===== src/rtl/lsu_mem_if.sv =====
// Load/store memory interface: one request at a time, bus address/data handshake,
// store strobe/lane replication, load right-justification, and a bus wait timeout.
module lsu_mem_if #(
    parameter int unsigned TIMEOUT_CYCLES = 255
) (
    input  logic        clk,
    input  logic        reset_n,
    input  logic        req_valid,
    output logic        req_ready,
    input  logic        req_we,
    input  logic [1:0]  req_size,
    input  logic [31:0] req_addr,
    input  logic [31:0] req_wdata,
    output logic        mem_valid,
    input  logic        mem_ready,
    output logic        mem_we,
    output logic [31:0] mem_addr,
    output logic [3:0]  mem_wstrb,
    output logic [31:0] mem_wdata,
    input  logic        mem_rvalid,
    input  logic [31:0] mem_rdata,
    output logic        rsp_valid,
    output logic [31:0] rsp_rdata,
    output logic        rsp_misaligned,
    output logic        rsp_timeout,
    output logic        busy
);

    localparam int unsigned CNT_W = $clog2(TIMEOUT_CYCLES + 1);

    typedef enum logic [1:0] {
        S_IDLE  = 2'd0,
        S_ADDR  = 2'd1,
        S_RDATA = 2'd2,
        S_RESP  = 2'd3
    } state_e;

    state_e             state_q, state_d;
    logic [CNT_W-1:0]   cnt_q, cnt_d;
    logic               we_q, we_d;
    logic [1:0]         size_q, size_d;
    logic [1:0]         off_q, off_d;
    logic               mem_valid_q, mem_valid_d;
    logic               mem_we_q, mem_we_d;
    logic [31:0]        mem_addr_q, mem_addr_d;
    logic [3:0]         mem_wstrb_q, mem_wstrb_d;
    logic [31:0]        mem_wdata_q, mem_wdata_d;
    logic               rsp_valid_q, rsp_valid_d;
    logic [31:0]        rsp_rdata_q, rsp_rdata_d;
    logic               rsp_mis_q, rsp_mis_d;
    logic               rsp_to_q, rsp_to_d;
    logic               req_ready_q, req_ready_d;
    logic               busy_q, busy_d;

    logic [1:0]         req_size_n;
    logic               req_mis;
    logic [31:0]        rd_mask;
    logic               cnt_expired;

    // State and output registers
    always_ff @(posedge clk or negedge reset_n) begin
        if (!reset_n) begin
            state_q     <= S_IDLE;
            cnt_q       <= '0;
            we_q        <= 1'b0;
            size_q      <= 2'd0;
            off_q       <= 2'd0;
            mem_valid_q <= 1'b0;
            mem_we_q    <= 1'b0;
            mem_addr_q  <= '0;
            mem_wstrb_q <= '0;
            mem_wdata_q <= '0;
            rsp_valid_q <= 1'b0;
            rsp_rdata_q <= '0;
            rsp_mis_q   <= 1'b0;
            rsp_to_q    <= 1'b0;
            req_ready_q <= 1'b1;
            busy_q      <= 1'b0;
        end else begin
            state_q     <= state_d;
            cnt_q       <= cnt_d;
            we_q        <= we_d;
            size_q      <= size_d;
            off_q       <= off_d;
            mem_valid_q <= mem_valid_d;
            mem_we_q    <= mem_we_d;
            mem_addr_q  <= mem_addr_d;
            mem_wstrb_q <= mem_wstrb_d;
            mem_wdata_q <= mem_wdata_d;
            rsp_valid_q <= rsp_valid_d;
            rsp_rdata_q <= rsp_rdata_d;
            rsp_mis_q   <= rsp_mis_d;
            rsp_to_q    <= rsp_to_d;
            req_ready_q <= req_ready_d;
            busy_q      <= busy_d;
        end
    end

    // Next state, request capture and registered-output next values
    always_comb begin
        state_d     = state_q;
        cnt_d       = cnt_q;
        we_d        = we_q;
        size_d      = size_q;
        off_d       = off_q;
        mem_we_d    = mem_we_q;
        mem_addr_d  = mem_addr_q;
        mem_wstrb_d = mem_wstrb_q;
        mem_wdata_d = mem_wdata_q;
        rsp_rdata_d = rsp_rdata_q;
        rsp_mis_d   = rsp_mis_q;
        rsp_to_d    = rsp_to_q;

        req_size_n  = (req_size == 2'd3) ? 2'd2 : req_size;
        req_mis     = ((req_size_n == 2'd1) && req_addr[0]) ||
                      ((req_size_n == 2'd2) && (req_addr[1:0] != 2'b00));
        cnt_expired = ((cnt_q + CNT_W'(1)) == CNT_W'(TIMEOUT_CYCLES));

        case (size_q)
            2'd0:    rd_mask = 32'h0000_00FF;
            2'd1:    rd_mask = 32'h0000_FFFF;
            default: rd_mask = 32'hFFFF_FFFF;
        endcase

        case (state_q)
            S_IDLE: begin
                if (req_valid) begin
                    we_d      = req_we;
                    size_d    = req_size_n;
                    off_d     = req_addr[1:0];
                    rsp_mis_d = 1'b0;
                    rsp_to_d  = 1'b0;
                    if (req_mis) begin
                        state_d     = S_RESP;
                        rsp_mis_d   = 1'b1;
                        rsp_rdata_d = '0;
                    end else begin
                        state_d    = S_ADDR;
                        cnt_d      = '0;
                        mem_we_d   = req_we;
                        mem_addr_d = {req_addr[31:2], 2'b00};
                        if (req_we) begin
                            case (req_size_n)
                                2'd0: begin
                                    mem_wstrb_d = 4'b0001 << req_addr[1:0];
                                    mem_wdata_d = {4{req_wdata[7:0]}};
                                end
                                2'd1: begin
                                    mem_wstrb_d = 4'b0011 << req_addr[1:0];
                                    mem_wdata_d = {2{req_wdata[15:0]}};
                                end
                                default: begin
                                    mem_wstrb_d = 4'b1111;
                                    mem_wdata_d = req_wdata;
                                end
                            endcase
                        end else begin
                            mem_wstrb_d = 4'b0000;
                            mem_wdata_d = '0;
                        end
                    end
                end
            end
            S_ADDR: begin
                if (mem_ready) begin
                    cnt_d = '0;
                    if (we_q) begin
                        state_d     = S_RESP;
                        rsp_rdata_d = '0;
                    end else begin
                        state_d = S_RDATA;
                    end
                end else if (cnt_expired) begin
                    state_d     = S_RESP;
                    rsp_to_d    = 1'b1;
                    rsp_rdata_d = '0;
                end else begin
                    cnt_d = cnt_q + CNT_W'(1);
                end
            end
            S_RDATA: begin
                if (mem_rvalid) begin
                    state_d     = S_RESP;
                    rsp_rdata_d = (mem_rdata >> {off_q, 3'b000}) & rd_mask;
                end else if (cnt_expired) begin
                    state_d     = S_RESP;
                    rsp_to_d    = 1'b1;
                    rsp_rdata_d = '0;
                end else begin
                    cnt_d = cnt_q + CNT_W'(1);
                end
            end
            default: begin
                state_d = S_IDLE;
            end
        endcase

        // Bus outputs are only meaningful during the address phase
        mem_valid_d = (state_d == S_ADDR);
        if (state_d != S_ADDR) begin
            mem_we_d    = 1'b0;
            mem_addr_d  = '0;
            mem_wstrb_d = '0;
            mem_wdata_d = '0;
        end
        rsp_valid_d = (state_d == S_RESP);
        req_ready_d = (state_d == S_IDLE);
        busy_d      = (state_d != S_IDLE);
    end

    assign req_ready      = req_ready_q;
    assign busy           = busy_q;
    assign mem_valid      = mem_valid_q;
    assign mem_we         = mem_we_q;
    assign mem_addr       = mem_addr_q;
    assign mem_wstrb      = mem_wstrb_q;
    assign mem_wdata      = mem_wdata_q;
    assign rsp_valid      = rsp_valid_q;
    assign rsp_rdata      = rsp_rdata_q;
    assign rsp_misaligned = rsp_mis_q;
    assign rsp_timeout    = rsp_to_q;

endmodule


===== config.mk =====
export PLATFORM = asap7
export DESIGN_NAME = lsu_mem_if
export DESIGN_NICKNAME = d
export VERILOG_FILES = /design/src/rtl/lsu_mem_if.sv
export SDC_FILE = /design/constraint.sdc
export NUM_CORES = 1
export LEC_CHECK = 0
export BUFFER_PORTS_ARGS = -buffer_cell BUFx2_ASAP7_75t_R
export CAP_MARGIN = 20
export CORE_UTILIZATION = 48
export CORNER = BC
export DETAILED_ROUTE_END_ITERATION = 10
export PLACE_DENSITY = 0.83
export SYNTH_ARGS = -nofsm -noshare
export SYNTH_HDL_FRONTEND = slang
export SYNTH_SLANG_ARGS = --single-unit

===== constraint.sdc =====
# times in ps, capacitances in fF
create_clock -name clk -period 239 [get_ports clk]
set_clock_uncertainty 20 [all_clocks]
set_input_delay 11.95 -clock clk [delete_from_list [all_inputs] [get_ports clk]]
set_output_delay 11.95 -clock clk [all_outputs]
set_load 0.5 [all_outputs]

# Yosys cells after proc, flatten, opt, wreduce, memory -nomap -nowiden
# Index checks and enable logic that the tools add are counted.
dict set report word_totals {
  out_inout_bits 107
  regBits 122
  input_bits 104
  wordCells 103
}
dict set report op_classes {
  eq_ne 17
  n_reduce_logical 17
  muxes 48
  bitwise 1
  shift 3
  n_addsub 1
}
# op n
set ops {}
lappend ops {{32-bit two-way mux} 15}
lappend ops {{32-bit case mux with 2 select lines} 2}
lappend ops {{32-bit case mux with 3 select lines} 1}
lappend ops {{8-bit two-way mux} 5}
lappend ops {{32-bit bitwise AND} 1}
lappend ops {{32-bit by 5-bit >> shifter with 32-bit output} 1}
lappend ops {{8-bit case mux with 3 select lines} 1}
lappend ops {{4-bit two-way mux} 5}
lappend ops {{2-bit two-way mux} 6}
lappend ops {{4-bit AND reduction} 3}
lappend ops {{1-bit two-way mux} 10}
lappend ops {{2-bit != test (second input constant)} 5}
lappend ops {{8-bit by 1-bit adder with 8-bit output (second input constant)} 1}
lappend ops {{2-bit by 1-bit == test with 1-bit output (second input constant)} 4}
lappend ops {{2-bit == test (second input constant)} 4}
lappend ops {{8-bit == test (second input constant)} 1}
lappend ops {{2-bit logical NOT} 4}
lappend ops {{4-bit case mux with 2 select lines} 1}
lappend ops {{2-bit nonzero test} 4}
lappend ops {{2-bit case mux with 3 select lines} 1}
lappend ops {{2-bit by 1-bit != test with 1-bit output (second input constant)} 2}
lappend ops {{1-bit by 2-bit left shift with 4-bit output (first input constant)} 1}
lappend ops {{2-bit by 2-bit left shift with 4-bit output (first input constant)} 1}
lappend ops {{3-bit != test (second input constant)} 1}
lappend ops {{other kinds (6)} 7}

# Longest topological paths before layout
# Gate-level depths: netlist of the first run.
dict set report logic_depth {
  ltp_word 11
  depth_mapped 9
  ltp_nobuf 6
}

# Least setup slack after synthesis of the first run
# OpenSTA, ideal clock, no wires.
dict set report synth_path {
  path_type {register to register}
  startpoint {reg cnt_q[4]}
  endpoint {reg mem_wdata_q[25] (netlist: mem_wdata[25])}
  path_slack_ps -1.6
  period_less_slack_ps 240.6
  required_time_ps 204.1
  path_stages_with_launch 9
  arrival_ps 205.7
  setup_ps 14.9
  path_buffers 2
  path_cell_list {DFFASRHQNx1 OR5x1 OR5x1 AND3x2 INVx3 AND3x4 BUFx6f BUFx6f AO32x1}
}
dict set report synth_via {
  elab_chain_cells 8
  word_cells_on_any_way 12
  cone_classes {1 x add/sub; 3 x eq/ne; 5 x mux; 3 x reduce/logical}
}
# element line
set synth_rtl {}
lappend synth_rtl {{from (decl)} 39} ;# logic [CNT_W-1:0] cnt_q, cnt_d;
lappend synth_rtl {{from (signal assigned)} 81} ;# cnt_q <= cnt_d;
lappend synth_rtl {{8-bit by 1-bit adder with 8-bit output (*)} 117} ;# cnt_expired = ((cnt_q + CNT_W'(1)) == CNT_W'(TIMEOUT_CYCLES));
lappend synth_rtl {{8-bit == test (*)} 117}
lappend synth_rtl {{2-bit two-way mux (*)} {173, 185}}
lappend synth_rtl {{2-bit two-way mux (on tied branches)} {182, 165}}
lappend synth_rtl {{2-bit case mux with 3 select lines (*)} 125} ;# case (state_q)
lappend synth_rtl {{net state_d[0]} 38} ;# state_e state_q, state_d;
lappend synth_rtl {{2-bit by 1-bit != test with 1-bit output (*)} 200} ;# if (state_d != S_ADDR) begin
lappend synth_rtl {{2-bit by 1-bit != test with 1-bit output (no line) / 2-bit nonzero test (equally long branches)} n/a}
lappend synth_rtl {{3-bit AND reduction (no line)} n/a}
lappend synth_rtl {{to (signal assigned)} 89} ;# mem_wdata_q <= mem_wdata_d;
lappend synth_rtl {{to (decl)} 47} ;# logic [31:0] mem_wdata_q, mem_wdata_d;
# Mark *: on every way through the listed nets, which the timed path passes. The rest lies on a longest branch.
# A chain may end at the register's enable or synchronous reset.

# Final worst setup path of the first run
dict set report layout_path {
  startpoint {reg state_q[0]}
  endpoint {reg mem_addr_q[26] (netlist: mem_addr[26])}
}
dict set report layout_via {
  elab_chain_cells 6
  word_cells_on_any_way 14
  cone_classes {4 x eq/ne; 6 x mux; 4 x reduce/logical}
}
# element line
set layout_rtl {}
lappend layout_rtl {{from (decl)} 38}
lappend layout_rtl {{from (signal assigned)} 80} ;# state_q <= state_d;
lappend layout_rtl {{2-bit two-way mux} {173, 185}}
lappend layout_rtl {{2-bit two-way mux (on tied branches)} {182, 165}}
lappend layout_rtl {{2-bit case mux with 3 select lines} 125}
lappend layout_rtl {{2-bit by 1-bit != test with 1-bit output} 200}
lappend layout_rtl {{2-bit by 1-bit != test with 1-bit output (no line) / 2-bit nonzero test (equally long branches)} n/a}
lappend layout_rtl {{3-bit AND reduction (no line)} n/a}
lappend layout_rtl {{to (signal assigned)} 87} ;# mem_addr_q <= mem_addr_d;
lappend layout_rtl {{to (decl)} 45} ;# logic [31:0] mem_addr_q, mem_addr_d;
# Several ways; a longest one is shown, not always the timed one.

==> run_results.csv, run 1 <==
group,metric,value,unit
global_routing,use_m3,26.1,%
worst_setup_path,startpoint_type,"flop",
sta,hold_viol_final,0,
sta,rsz0062_at_grt,"yes",
cts,numCtsBuffers,17,
synth,ys_warn_count,1,
worst_setup_path,reg2reg_to,"mem_addr[26]$_DFFE_PN0P_",
layout,post_layout_nonfiller_instances,1536,
layout,seqCellArea,45.5,sq um
layout,multi_input_area,37.6,sq um
power_and_ir_drop,pwr-share-clk,21.8,%
worst_setup_path,startpoint,"state_q[0]$_DFF_PN0_",
synth,synth_cell_types,31,
hold_path,hold_class,"in2reg",
die,std_cell_rows,51,
sta,period_share,102,%
worst_setup_path,reg2reg_from,"state_q[0]$_DFF_PN0_",
placement,place_congestion,0.584,
power_and_ir_drop,power_density,26400,nW/um^2
worst_setup_path,cp-end-kind,"flop",
job,drv_cap,0,
cts,cts_tree,"built",
sta,max_freq,4.10,GHz
layout,final_common_cell,"BUFx2",
synth,syn_area,92.1,sq um
power_and_ir_drop,ir_worst_vdd,12.3,mV
die,initial_core_util,48.4,%
routing,dr.pass1.iters,4,
synth,synthTopCellsByArea,"DFFASRHQNx1 49%, AO21x1 7.6%, AND2x2 6.0%",
sta,final_max_slew_viol_count,0,
sta,setup_tns,-48.8,ps
worst_setup_path,r2r_slack,-5,ps
cts,clock_latency,61,ps
routing,drc_errors,0,
die,io_pins,211,
power_and_ir_drop,p_sw,0.00153,W
worst_setup_path,endpoint,"mem_addr[26]$_DFFE_PN0P_",
layout,num_antenna_cells,0,
layout,final_util,79.7,%
global_routing,overflow,0,
power_and_ir_drop,total_leakage_power,78.6,nW
cts,clk_path_buf_depth,2,
cts,htree_levels,4,
die,die_area,251,sq um
die,coreArea,190,sq um
synth,synth_area_per_cell,0.139,sq um
worst_setup_path,cp_max_fo,98,
global_routing,top_usage_layer,"M2",
outcome,violations,"setup timing",
placement,portBuffers,208,
sta,hold_ws,2.75,ps
synth,synth_top_cell_by_area,"DFFASRHQNx1",
sta,relSlewSlack,44.0,%
cts,clock-root-buffer,"BUFx4",
outcome,status,"finished, violations left",
layout,fillCellCount,661,
worst_setup_path,arrival,271,ps
global_routing,globalRouteTotalUtil,12.4,%
die,die_h,15.9,microns
global_routing,use_m4,4.39,%
synth,synth.ff_latch_count,120,
synth,synth-async-reset-ratio,100,%
global_routing,m2_usage,26.4,%
routing,first_iter_violations,273,
worst_setup_path,critPathKind,"reg2reg",
layout,drive_gt1_share,57.8,%
placement,placed_cells,1079,
sta,final.min_clock_period,244,ps
power_and_ir_drop,switching_share,38.3,%
power_and_ir_drop,internal_power,0.00247,W
global_routing,first_global_vias,8191,
power_and_ir_drop,power_frac_comb,53.1,%
sta,finalSetupViolCount,34,
routing,num_vias,10400,
synth,yosys.area.top_type_share,49.4,%
power_and_ir_drop,p_seq_share,25.1,%
layout,final_cell_mix,"631 x BUFx2, 121 x INVx1, 120 x DFFASRHQNx1, 120 x TIEHIx1, 80 x AO21x1",
layout,syn2layout_area_growth,64.6,%
sta,tightest_slew,179,ps
layout,nets,1525,
worst_setup_path,worstPathRequired,266,ps
routing,ant_nets,0,
cts,cts_num_sinks,120,
synth,ys.flop_type,"DFFASRHQNx1",
synth,seq_area_frac_synth,49.4,%
routing,via_per_inst,6.75,
placement,dp_hpwl,1670,microns
global_routing,grt_max_degree,99,
cts,clk_pin_slew_worst_paths,11,ps
die,die_w,15.9,microns
routing,totalWireLength,3510,microns
global_routing,grt_first_pass_wirelength,3950,microns
synth,syn_inst,665,
sta,setup_ws,-5.09,ps
worst_setup_path,r2r_cells,6,
routing,wire_per_inst,2.28,microns
-- flip-flops by register name, summed over array words and instances, names as in the netlist, 2 cells and up --
name and cells:
cnt_q 8, mem_addr 30, mem_wdata 32, mem_wstrb 4
off_q 2, rsp_rdata 32, size_q 2, state_q 2
-- metal layers --
layer / vias up / routed length (microns)
M7: - / 0
M5: 0 / 208
M2: 5311 / 898
M3: 1216 / 1890
M6: 0 / 0
M1: 3614 / -
M4: 230 / 515
-- synth_stat cells, types with 9 or more instances --
cell type / number
INVx1: 121
DFFASRHQNx1: 120
AO21x1: 80
AND2x2: 63
OA211x2: 45
BUFx2: 43
NAND2x1: 38
AO22x1: 26
AO32x1: 25
NOR2x1: 21
OA21x2: 14
AOI21x1: 13
AND3x1: 11
OAI22x1: 9
-- critical path: stages (launching register included) --
cell and delay, ps:
DFFASRHQNx1 42, BUFx6f 16, BUFx3 17, NAND2x2 9, BUFx24 23, NAND2x1 28, OA211x2 25
-- stage by stage --
stage	area [sq um]	power (W)	setup slack (ps)
2_1_floorplan	97.4	0.00227	0.373
6_report	152	0.00400	-5.09
3_5_place_dp	115	0.00270	5.19
4_1_cts	137	0.00374	1.26
3_3_place_gp	115	0.00268	6.45
5_1_grt	152	0.00407	-8.47
-- power by group through the flow --
stage                     logic [W]  registers, W  clock network [W]
final                       0.00213       0.00100           0.000871
after global routing        0.00217       0.00101           0.000890
after CTS                   0.00188      0.000998           0.000860
after global placement      0.00168       0.00101                  0
after detailed placement    0.00169       0.00101                  0
after floorplan             0.00128      0.000992                  0
-- cells by family (layout without fill, tap and decap cells) --
logic type | Yosys count | in the layout | synth area share (%)
AO/OA/AOI/OAI | 220 | 220 | 25.8
buffers and inverters | 169 | 818 | 9.76
AND/OR/NAND/NOR | 154 | 154 | 14.9
flip-flops | 120 | 120 | 49.4
other | 2 | 122 | 0.0950
-- how the worst min path moves through the flow --
stage	cells after the start	start	endpoint	slack, ps
after CTS	3	req_wdata[6]	mem_wdata[6]$_DFFE_PN0P_	-40
final	6	mem_rdata[8]	rsp_rdata[0]$_DFFE_PN0P_	3
after global placement	1	reset_n	mem_addr[13]$_DFFE_PN0P_	9
after global routing	6	mem_rdata[8]	rsp_rdata[0]$_DFFE_PN0P_	0.1
after detailed placement	1	reset_n	mem_addr[13]$_DFFE_PN0P_	9
after floorplan	0	reset_n	req_ready$_DFF_PN1_	-34
-- final cells by class --
cell class,count,area share [%]
clock buffer,23,2.85
clock inverter,9,0.509
tie,122,3.52
timing repair buffer,663,32.8
multi-input combinational,374,24.8
inverter,123,3.59
sequential,120,30.0
tap,102,1.96
-- repair_timing --
item	in CTS	in global routing
gates resized for setup	0	5
setup buffers	0	3
hold endpoints to repair	222	110
endpoints found under the setup margin	0	60
hold buffers	224	198
Power figures use the tool's default switching activity.
==> run 2, diff against run 1 <==
==> config.mk (replaced) <==
export PLATFORM = asap7
export DESIGN_NAME = lsu_mem_if
export DESIGN_NICKNAME = d
export VERILOG_FILES = /design/src/rtl/lsu_mem_if.sv
export SDC_FILE = /design/constraint.sdc
export NUM_CORES = 1
export LEC_CHECK = 0
export CAP_MARGIN = 20
export CORE_UTILIZATION = 45
export CORNER = BC
export DETAILED_ROUTE_END_ITERATION = 10
export DONT_BUFFER_PORTS = 1
export PLACE_DENSITY = 0.67
export SYNTH_ARGS = -nofsm -noshare
export SYNTH_HDL_FRONTEND = slang
export SYNTH_SLANG_ARGS = --single-unit
==> constraint.sdc (replaced) <==
# times in ps, capacitances in fF
create_clock -name clk -period 260 [get_ports clk]
set_clock_uncertainty 20 [all_clocks]
set_input_delay 13 -clock clk [delete_from_list [all_inputs] [get_ports clk]]
set_output_delay 13 -clock clk [all_outputs]
set_load 0.5 [all_outputs]
==> run 2 against run 1 <==
Net effect: the flow finishes with violations (hold timing); largest power group unchanged; critical endpoint is now mem_wdata[3]$_DFFE_PN0P_; flip-flop and latch count unchanged; wire length decreased by 22%; sequential power decreased by 9%; via count decreased by 15%; total power decreased by 13%.
==> run_results.csv, run 2 (synthesized netlist as in run 1, its figures left out) <==
group,metric,value,unit
sta,hold_ws,-26.6,ps
global_routing,grt_first_pass_wirelength,3670,microns
hold_path,hold_start,"req_addr[20]",
routing,drc_errors,0,
routing,ant_nets,0,
sta,setup_tns,0,ps
routing,via_per_inst,6.73,
layout,syn2layout_area_growth,45.8,%
global_routing,globalRouteTotalUtil,10.8,%
power_and_ir_drop,total_leakage_power,66.3,nW
layout,seqCellArea,45.5,sq um
routing,first_iter_violations,227,
hold_path,hold_path_end,"mem_addr[20]$_DFFE_PN0P_",
placement,placed_area,99.0,sq um
routing,drt-m2-wl,793,microns
power_and_ir_drop,p_sw,0.00131,W
sta,max_freq,3.93,GHz
hold_path,hold_depth,4,
sta,period_share,97.8,%
sta,final_max_slew_viol_count,0,
power_and_ir_drop,pwr-share-clk,23.9,%
cts,htree_levels,4,
worst_setup_path,critPathKind,"reg2reg",
power_and_ir_drop,power_frac_comb,49.8,%
global_routing,first_global_vias,7195,
sta,final.min_clock_period,254,ps
layout,num_antenna_cells,0,
layout,drive_gt1_share,49.5,%
layout,fillCellCount,890,
die,die_h,16.3,microns
die,die_w,16.3,microns
power_and_ir_drop,internal_power,0.00216,W
routing,num_vias,8767,
power_and_ir_drop,switching_share,37.7,%
placement,dp_hpwl,1630,microns
global_routing,grt_max_degree,121,
layout,final_common_cell,"BUFx2",
layout,final_cell_mix,"400 x BUFx2, 121 x INVx1, 120 x DFFASRHQNx1, 120 x TIEHIx1, 80 x AO21x1",
sta,rsz0062_at_grt,"no",
worst_setup_path,arrival,281,ps
worst_setup_path,reg2reg_from,"cnt_q[6]$_DFFE_PN0P_",
worst_setup_path,r2r_slack,6,ps
layout,nets,1290,
placement,place_congestion,0.575,
cts,cts_num_sinks,120,
power_and_ir_drop,ir_worst_vdd,8.46,mV
cts,numCtsBuffers,17,
worst_setup_path,cp-end-kind,"flop",
routing,wire_per_inst,2.11,microns
worst_setup_path,r2r_cells,8,
die,die_area,266,sq um
global_routing,overflow,0,
worst_setup_path,startpoint_type,"flop",
die,coreArea,200,sq um
cts,clock_latency,62,ps
cts,clk_pin_slew_worst_paths,12,ps
cts,cts_tree,"built",
layout,final_area,134,sq um
routing,routed-wl-m4,413,microns
die,io_pins,211,
sta,relSlewSlack,54.4,%
routing,dr.max_layer_used,"M5",
placement,portBuffers,0,
outcome,status,"finished, violations left",
power_and_ir_drop,power_density,25800,nW/um^2
sta,tightest_slew,146,ps
worst_setup_path,cp_max_fo,29,
layout,final_util,67.1,%
cts,clk_path_buf_depth,2,
outcome,violations,"hold timing",
sta,finalSetupViolCount,0,
job,drv_cap,0,
hold_path,hold_class,"in2reg",
power_and_ir_drop,power.total,0.00347,W
routing,totalWireLength,2750,microns
sta,hold_viol_final,61,
power_and_ir_drop,p_seq_share,26.4,%
worst_setup_path,reg2reg_to,"mem_wdata[3]$_DFFE_PN0P_",
die,initial_core_util,46.0,%
layout,multi_input_area,37.6,sq um
routing,dr.pass1.iters,4,
routing,wl_m3,1380,microns
cts,clock-root-buffer,"BUFx4",
worst_setup_path,worstPathRequired,286,ps
die,std_cell_rows,52,
## run 2: worst max path at each step
stage / depth (start not counted) / endpoint / start / slack [ps]
3_3_place_gp: 6 / mem_wstrb[1]$_DFFE_PN0P_ / cnt_q[1]$_DFFE_PN0P_ / 18
6_report: 8 / mem_wdata[3]$_DFFE_PN0P_ / cnt_q[6]$_DFFE_PN0P_ / 6
4_1_cts: 6 / mem_wdata[24]$_DFFE_PN0P_ / state_q[0]$_DFF_PN0_ / 4
2_1_floorplan: 8 / mem_wdata[25]$_DFFE_PN0P_ / cnt_q[4]$_DFFE_PN0P_ / 19
5_1_grt: 8 / mem_wdata[3]$_DFFE_PN0P_ / cnt_q[6]$_DFFE_PN0P_ / 2
3_5_place_dp: 6 / mem_wstrb[1]$_DFFE_PN0P_ / cnt_q[1]$_DFFE_PN0P_ / 14
## run 2: cell type report
class / count / area share (%)
inverter: 123 / 4.04
clock buffer: 23 / 3.46
multi-input combinational: 374 / 28.0
tie: 122 / 3.97
sequential: 120 / 33.9
clock inverter: 8 / 0.510
timing repair buffer: 428 / 23.9
tap: 104 / 2.26
## run 2: power by group through the flow
stage	clock (W)	combinational, W	sequential, W
after CTS	0.000833	0.00149	0.000922
final	0.000828	0.00173	0.000915
after global placement	0	0.00127	0.000930
after detailed placement	0	0.00129	0.000931
after floorplan	0	0.00117	0.000912
after global routing	0.000858	0.00180	0.000924
## run 2: critical path: stages, from the launching register on
cell and delay [ps]:
DFFASRHQNx1 43, OR5x1 37, OR5x1 34, AND3x2 17
INVx3 6, AND3x4 24, BUFx12f 17, OA21x2 19
BUFx2 12
## run 2: routing by layer
layer	vias to the layer above	track usage, %
M4	191	5.25
M7	-	0
M3	885	21.9
M5	0	3.91
M6	0	0
M1	3143	-
M2	4548	22.2
## run 2: what timing repair did
item,in CTS,in global routing
endpoints found under the setup margin,0,10
setup buffers,0,3
hold endpoints to repair,240,107
hold buffers,183,219
## run 2: metrics by stage
stage | worst slack [ps] | instances
3_3_place_gp | 18.0 | 866
4_1_cts | 4.10 | 1080
3_5_place_dp | 14.5 | 866
5_1_grt | 1.73 | 1302
6_report | 5.82 | 1302
2_1_floorplan | 19.4 | 785
==> run 3, diff against run 2 <==
--- a/config.mk
+++ b/config.mk
@@ -10,6 +10,7 @@
 export CORNER = BC
 export DETAILED_ROUTE_END_ITERATION = 10
 export DONT_BUFFER_PORTS = 1
+export GPL_TIMING_DRIVEN = 0
 export PLACE_DENSITY = 0.67
 export SYNTH_ARGS = -nofsm -noshare
 export SYNTH_HDL_FRONTEND = slang
==> run 3 against run 2 <==
Net effect: the flow still finishes with violations (hold timing); final cell count rose by 2.7%; sequential share of layout area fell by 0.56 points; hold slack got worse by 2.1 ps; combinational power is essentially flat; maximum frequency fell by 0.38%; total power rose by 0.90%; setup slack worse by 0.97 ps; critical endpoint is now mem_wdata[2]$_DFFE_PN0P_; largest cell class unchanged.
==> run_results.csv, run 3 (synthesized netlist as in run 1, its figures left out) <==
group,metric,value,unit
global_routing,grt_first_pass_wirelength,3750,microns
worst_setup_path,reg2reg_to,"mem_wdata[2]$_DFFE_PN0P_",
global_routing,first_global_vias,7237,
sta,setup_tns,0,ps
die,die_area,266,sq um
worst_setup_path,crit_family,"simple AND/OR/NAND/NOR gates",
worst_setup_path,arrival,282,ps
sta,hold_ws,-28.7,ps
die,coreArea,200,sq um
worst_setup_path,startpoint_type,"flop",
cts,htree_levels,4,
placement,portBuffers,0,
worst_setup_path,path_cells,"OR5x1 -> OR5x1 -> AND3x2 -> INVx3 -> AND3x4 -> BUFx6f -> BUFx6f -> OA21x2",
die,std_cell_rows,52,
sta,period_share,98.1,%
layout,final_common_cell,"BUFx2",
worst_setup_path,reg2reg_from,"cnt_q[3]$_DFFE_PN0P_",
worst_setup_path,critPathMaxStageDelay,48,ps
cts,clock_latency,61,ps
routing,num_vias,8960,
power_and_ir_drop,total_leakage_power,67.1,nW
die,die_h,16.3,microns
routing,via_per_inst,6.70,
outcome,status,"finished, violations left",
sta,final.min_clock_period,255,ps
cts,clk_pin_slew_worst_paths,13,ps
worst_setup_path,startpoint,"cnt_q[3]$_DFFE_PN0P_",
routing,totalWireLength,2880,microns
sta,final_max_slew_viol_count,0,
worst_setup_path,path_depth,8,
sta,max_freq,3.92,GHz
routing,drc_errors,0,
layout,final_util,68.2,%
worst_setup_path,r2r_slack,5,ps
routing,first_iter_violations,209,
cts,cts_num_sinks,120,
worst_setup_path,worstPathRequired,286,ps
die,die_w,16.3,microns
layout,syn2layout_area_growth,48.2,%
placement,place_congestion,0.587,
hold_path,hold_class,"in2reg",
outcome,violations,"hold timing",
sta,relSlewSlack,39.2,%
sta,rsz0062_at_grt,"yes",
power_and_ir_drop,ir_worst_vdd,7.94,mV
global_routing,globalRouteTotalUtil,11.2,%
placement,dp_hpwl,1750,microns
die,initial_core_util,46.0,%
worst_setup_path,crit_slowest_cell,"DFFASRHQNx1",
sta,tightest_slew,194,ps
layout,drive_gt1_share,50.9,%
global_routing,grt_max_degree,121,
job,drv_cap,0,
routing,wire_per_inst,2.15,microns
worst_setup_path,cp_num_buf_inv,3,
cts,cts_tree,"built",
worst_setup_path,endpoint,"mem_wdata[2]$_DFFE_PN0P_",
worst_setup_path,cp_max_fo,10,
layout,nets,1324,
cts,clock-root-buffer,"BUFx4",
power_and_ir_drop,power_density,25600,nW/um^2
layout,final_cell_mix,"456 x BUFx2, 120 x INVx1, 120 x DFFASRHQNx1, 120 x TIEHIx1, 80 x AO21x1",
global_routing,overflow,0,
worst_setup_path,critPathKind,"reg2reg",
routing,dr.pass1.iters,4,
sta,finalSetupViolCount,0,
cts,clk_path_buf_depth,2,
die,io_pins,211,
worst_setup_path,cp-end-kind,"flop",
worst_setup_path,r2r_cells,8,
layout,num_antenna_cells,0,
sta,hold_viol_final,33,
cts,numCtsBuffers,17,
routing,ant_nets,0,
## run 3: cell types whose count changed in the layout (fill, tap and decap cells not counted), sizes merged
cell,previous run,this run
BUF,451,490
INV,131,127
## run 3: worst register-to-register path, stage delays in order, from the launching register on
cell and delay [ps]:
DFFASRHQNx1 48, OR5x1 37, OR5x1 34, AND3x2 18, INVx3 7, AND3x4 22
BUFx6f 18, BUFx6f 19, OA21x2 18
## run 3: layer usage
metal	global-route usage (%)	part of all wire (%)	routed length, microns
M2	22.8	29	829
M6	0	0	0
M5	4.15	6.6	189
M7	0	0	0
M4	6.11	15	435
M3	22.0	49	1420
## run 3: final cells by class
| type | count | area, sq um |
|---|---|---|
| tap | 104 | 3.03 |
| clock inverter | 4 | 0.321 |
| clock buffer | 28 | 5.07 |
| inverter | 123 | 5.44 |
| fill | 907 | 63.6 |
| sequential | 120 | 45.5 |
| timing repair buffer | 416 | 30.6 |
| multi-input combinational | 374 | 37.6 |
| tie | 122 | 5.34 |
| buffer | 46 | 3.70 |
## run 3: timing repair
| item | 4_1_cts | 5_1_grt |
|---|---|---|
| hold buffers | 186 | 225 |
| cloned | 0 | 0 |
| pin swaps | 0 | 3 |
| setup buffers | 1 | 4 |
| hold endpoints to repair | 239 | 109 |
| endpoints found under the setup margin | 1 | 20 |
## run 3: where the power goes
part,leakage (nW),internal (W),switching [W]
clock network,4.95,0.000541,0.000294
registers,12.4,0.000806,0.000111
logic,49.8,0.000842,0.000908
total,67.1,0.00219,0.00131
## run 3: per-stage QoR
step | area, sq um | total power [W] | worst slack [ps] | hold slack (ps) | instances
2_1_floorplan | 97.4 | 0.00209 | 19.4 | -32.8 | 785
3_3_place_gp | 100 | 0.00225 | 3.53 | -16.0 | 889
3_5_place_dp | 100 | 0.00227 | 3.68 | -16.0 | 889
4_1_cts | 120 | 0.00330 | 0.456 | -55.0 | 1108
5_1_grt | 137 | 0.00361 | -0.640 | -32.1 | 1337
6_report | 137 | 0.00350 | 4.86 | -28.7 | 1337
## run 3: how the worst min path moves through the flow
stage	start	slack, ps	depth (start not counted)	end
2_1_floorplan	reset_n	-33	0	req_ready$_DFF_PN1_
3_3_place_gp	reset_n	-16	0	cnt_q[5]$_DFFE_PN0P_
3_5_place_dp	reset_n	-16	0	rsp_rdata[7]$_DFFE_PN0P_
4_1_cts	req_addr[11]	-55	2	mem_addr[11]$_DFFE_PN0P_
5_1_grt	req_addr[16]	-32	4	mem_addr[16]$_DFFE_PN0P_
6_report	req_addr[10]	-29	4	mem_addr[10]$_DFFE_PN0P_
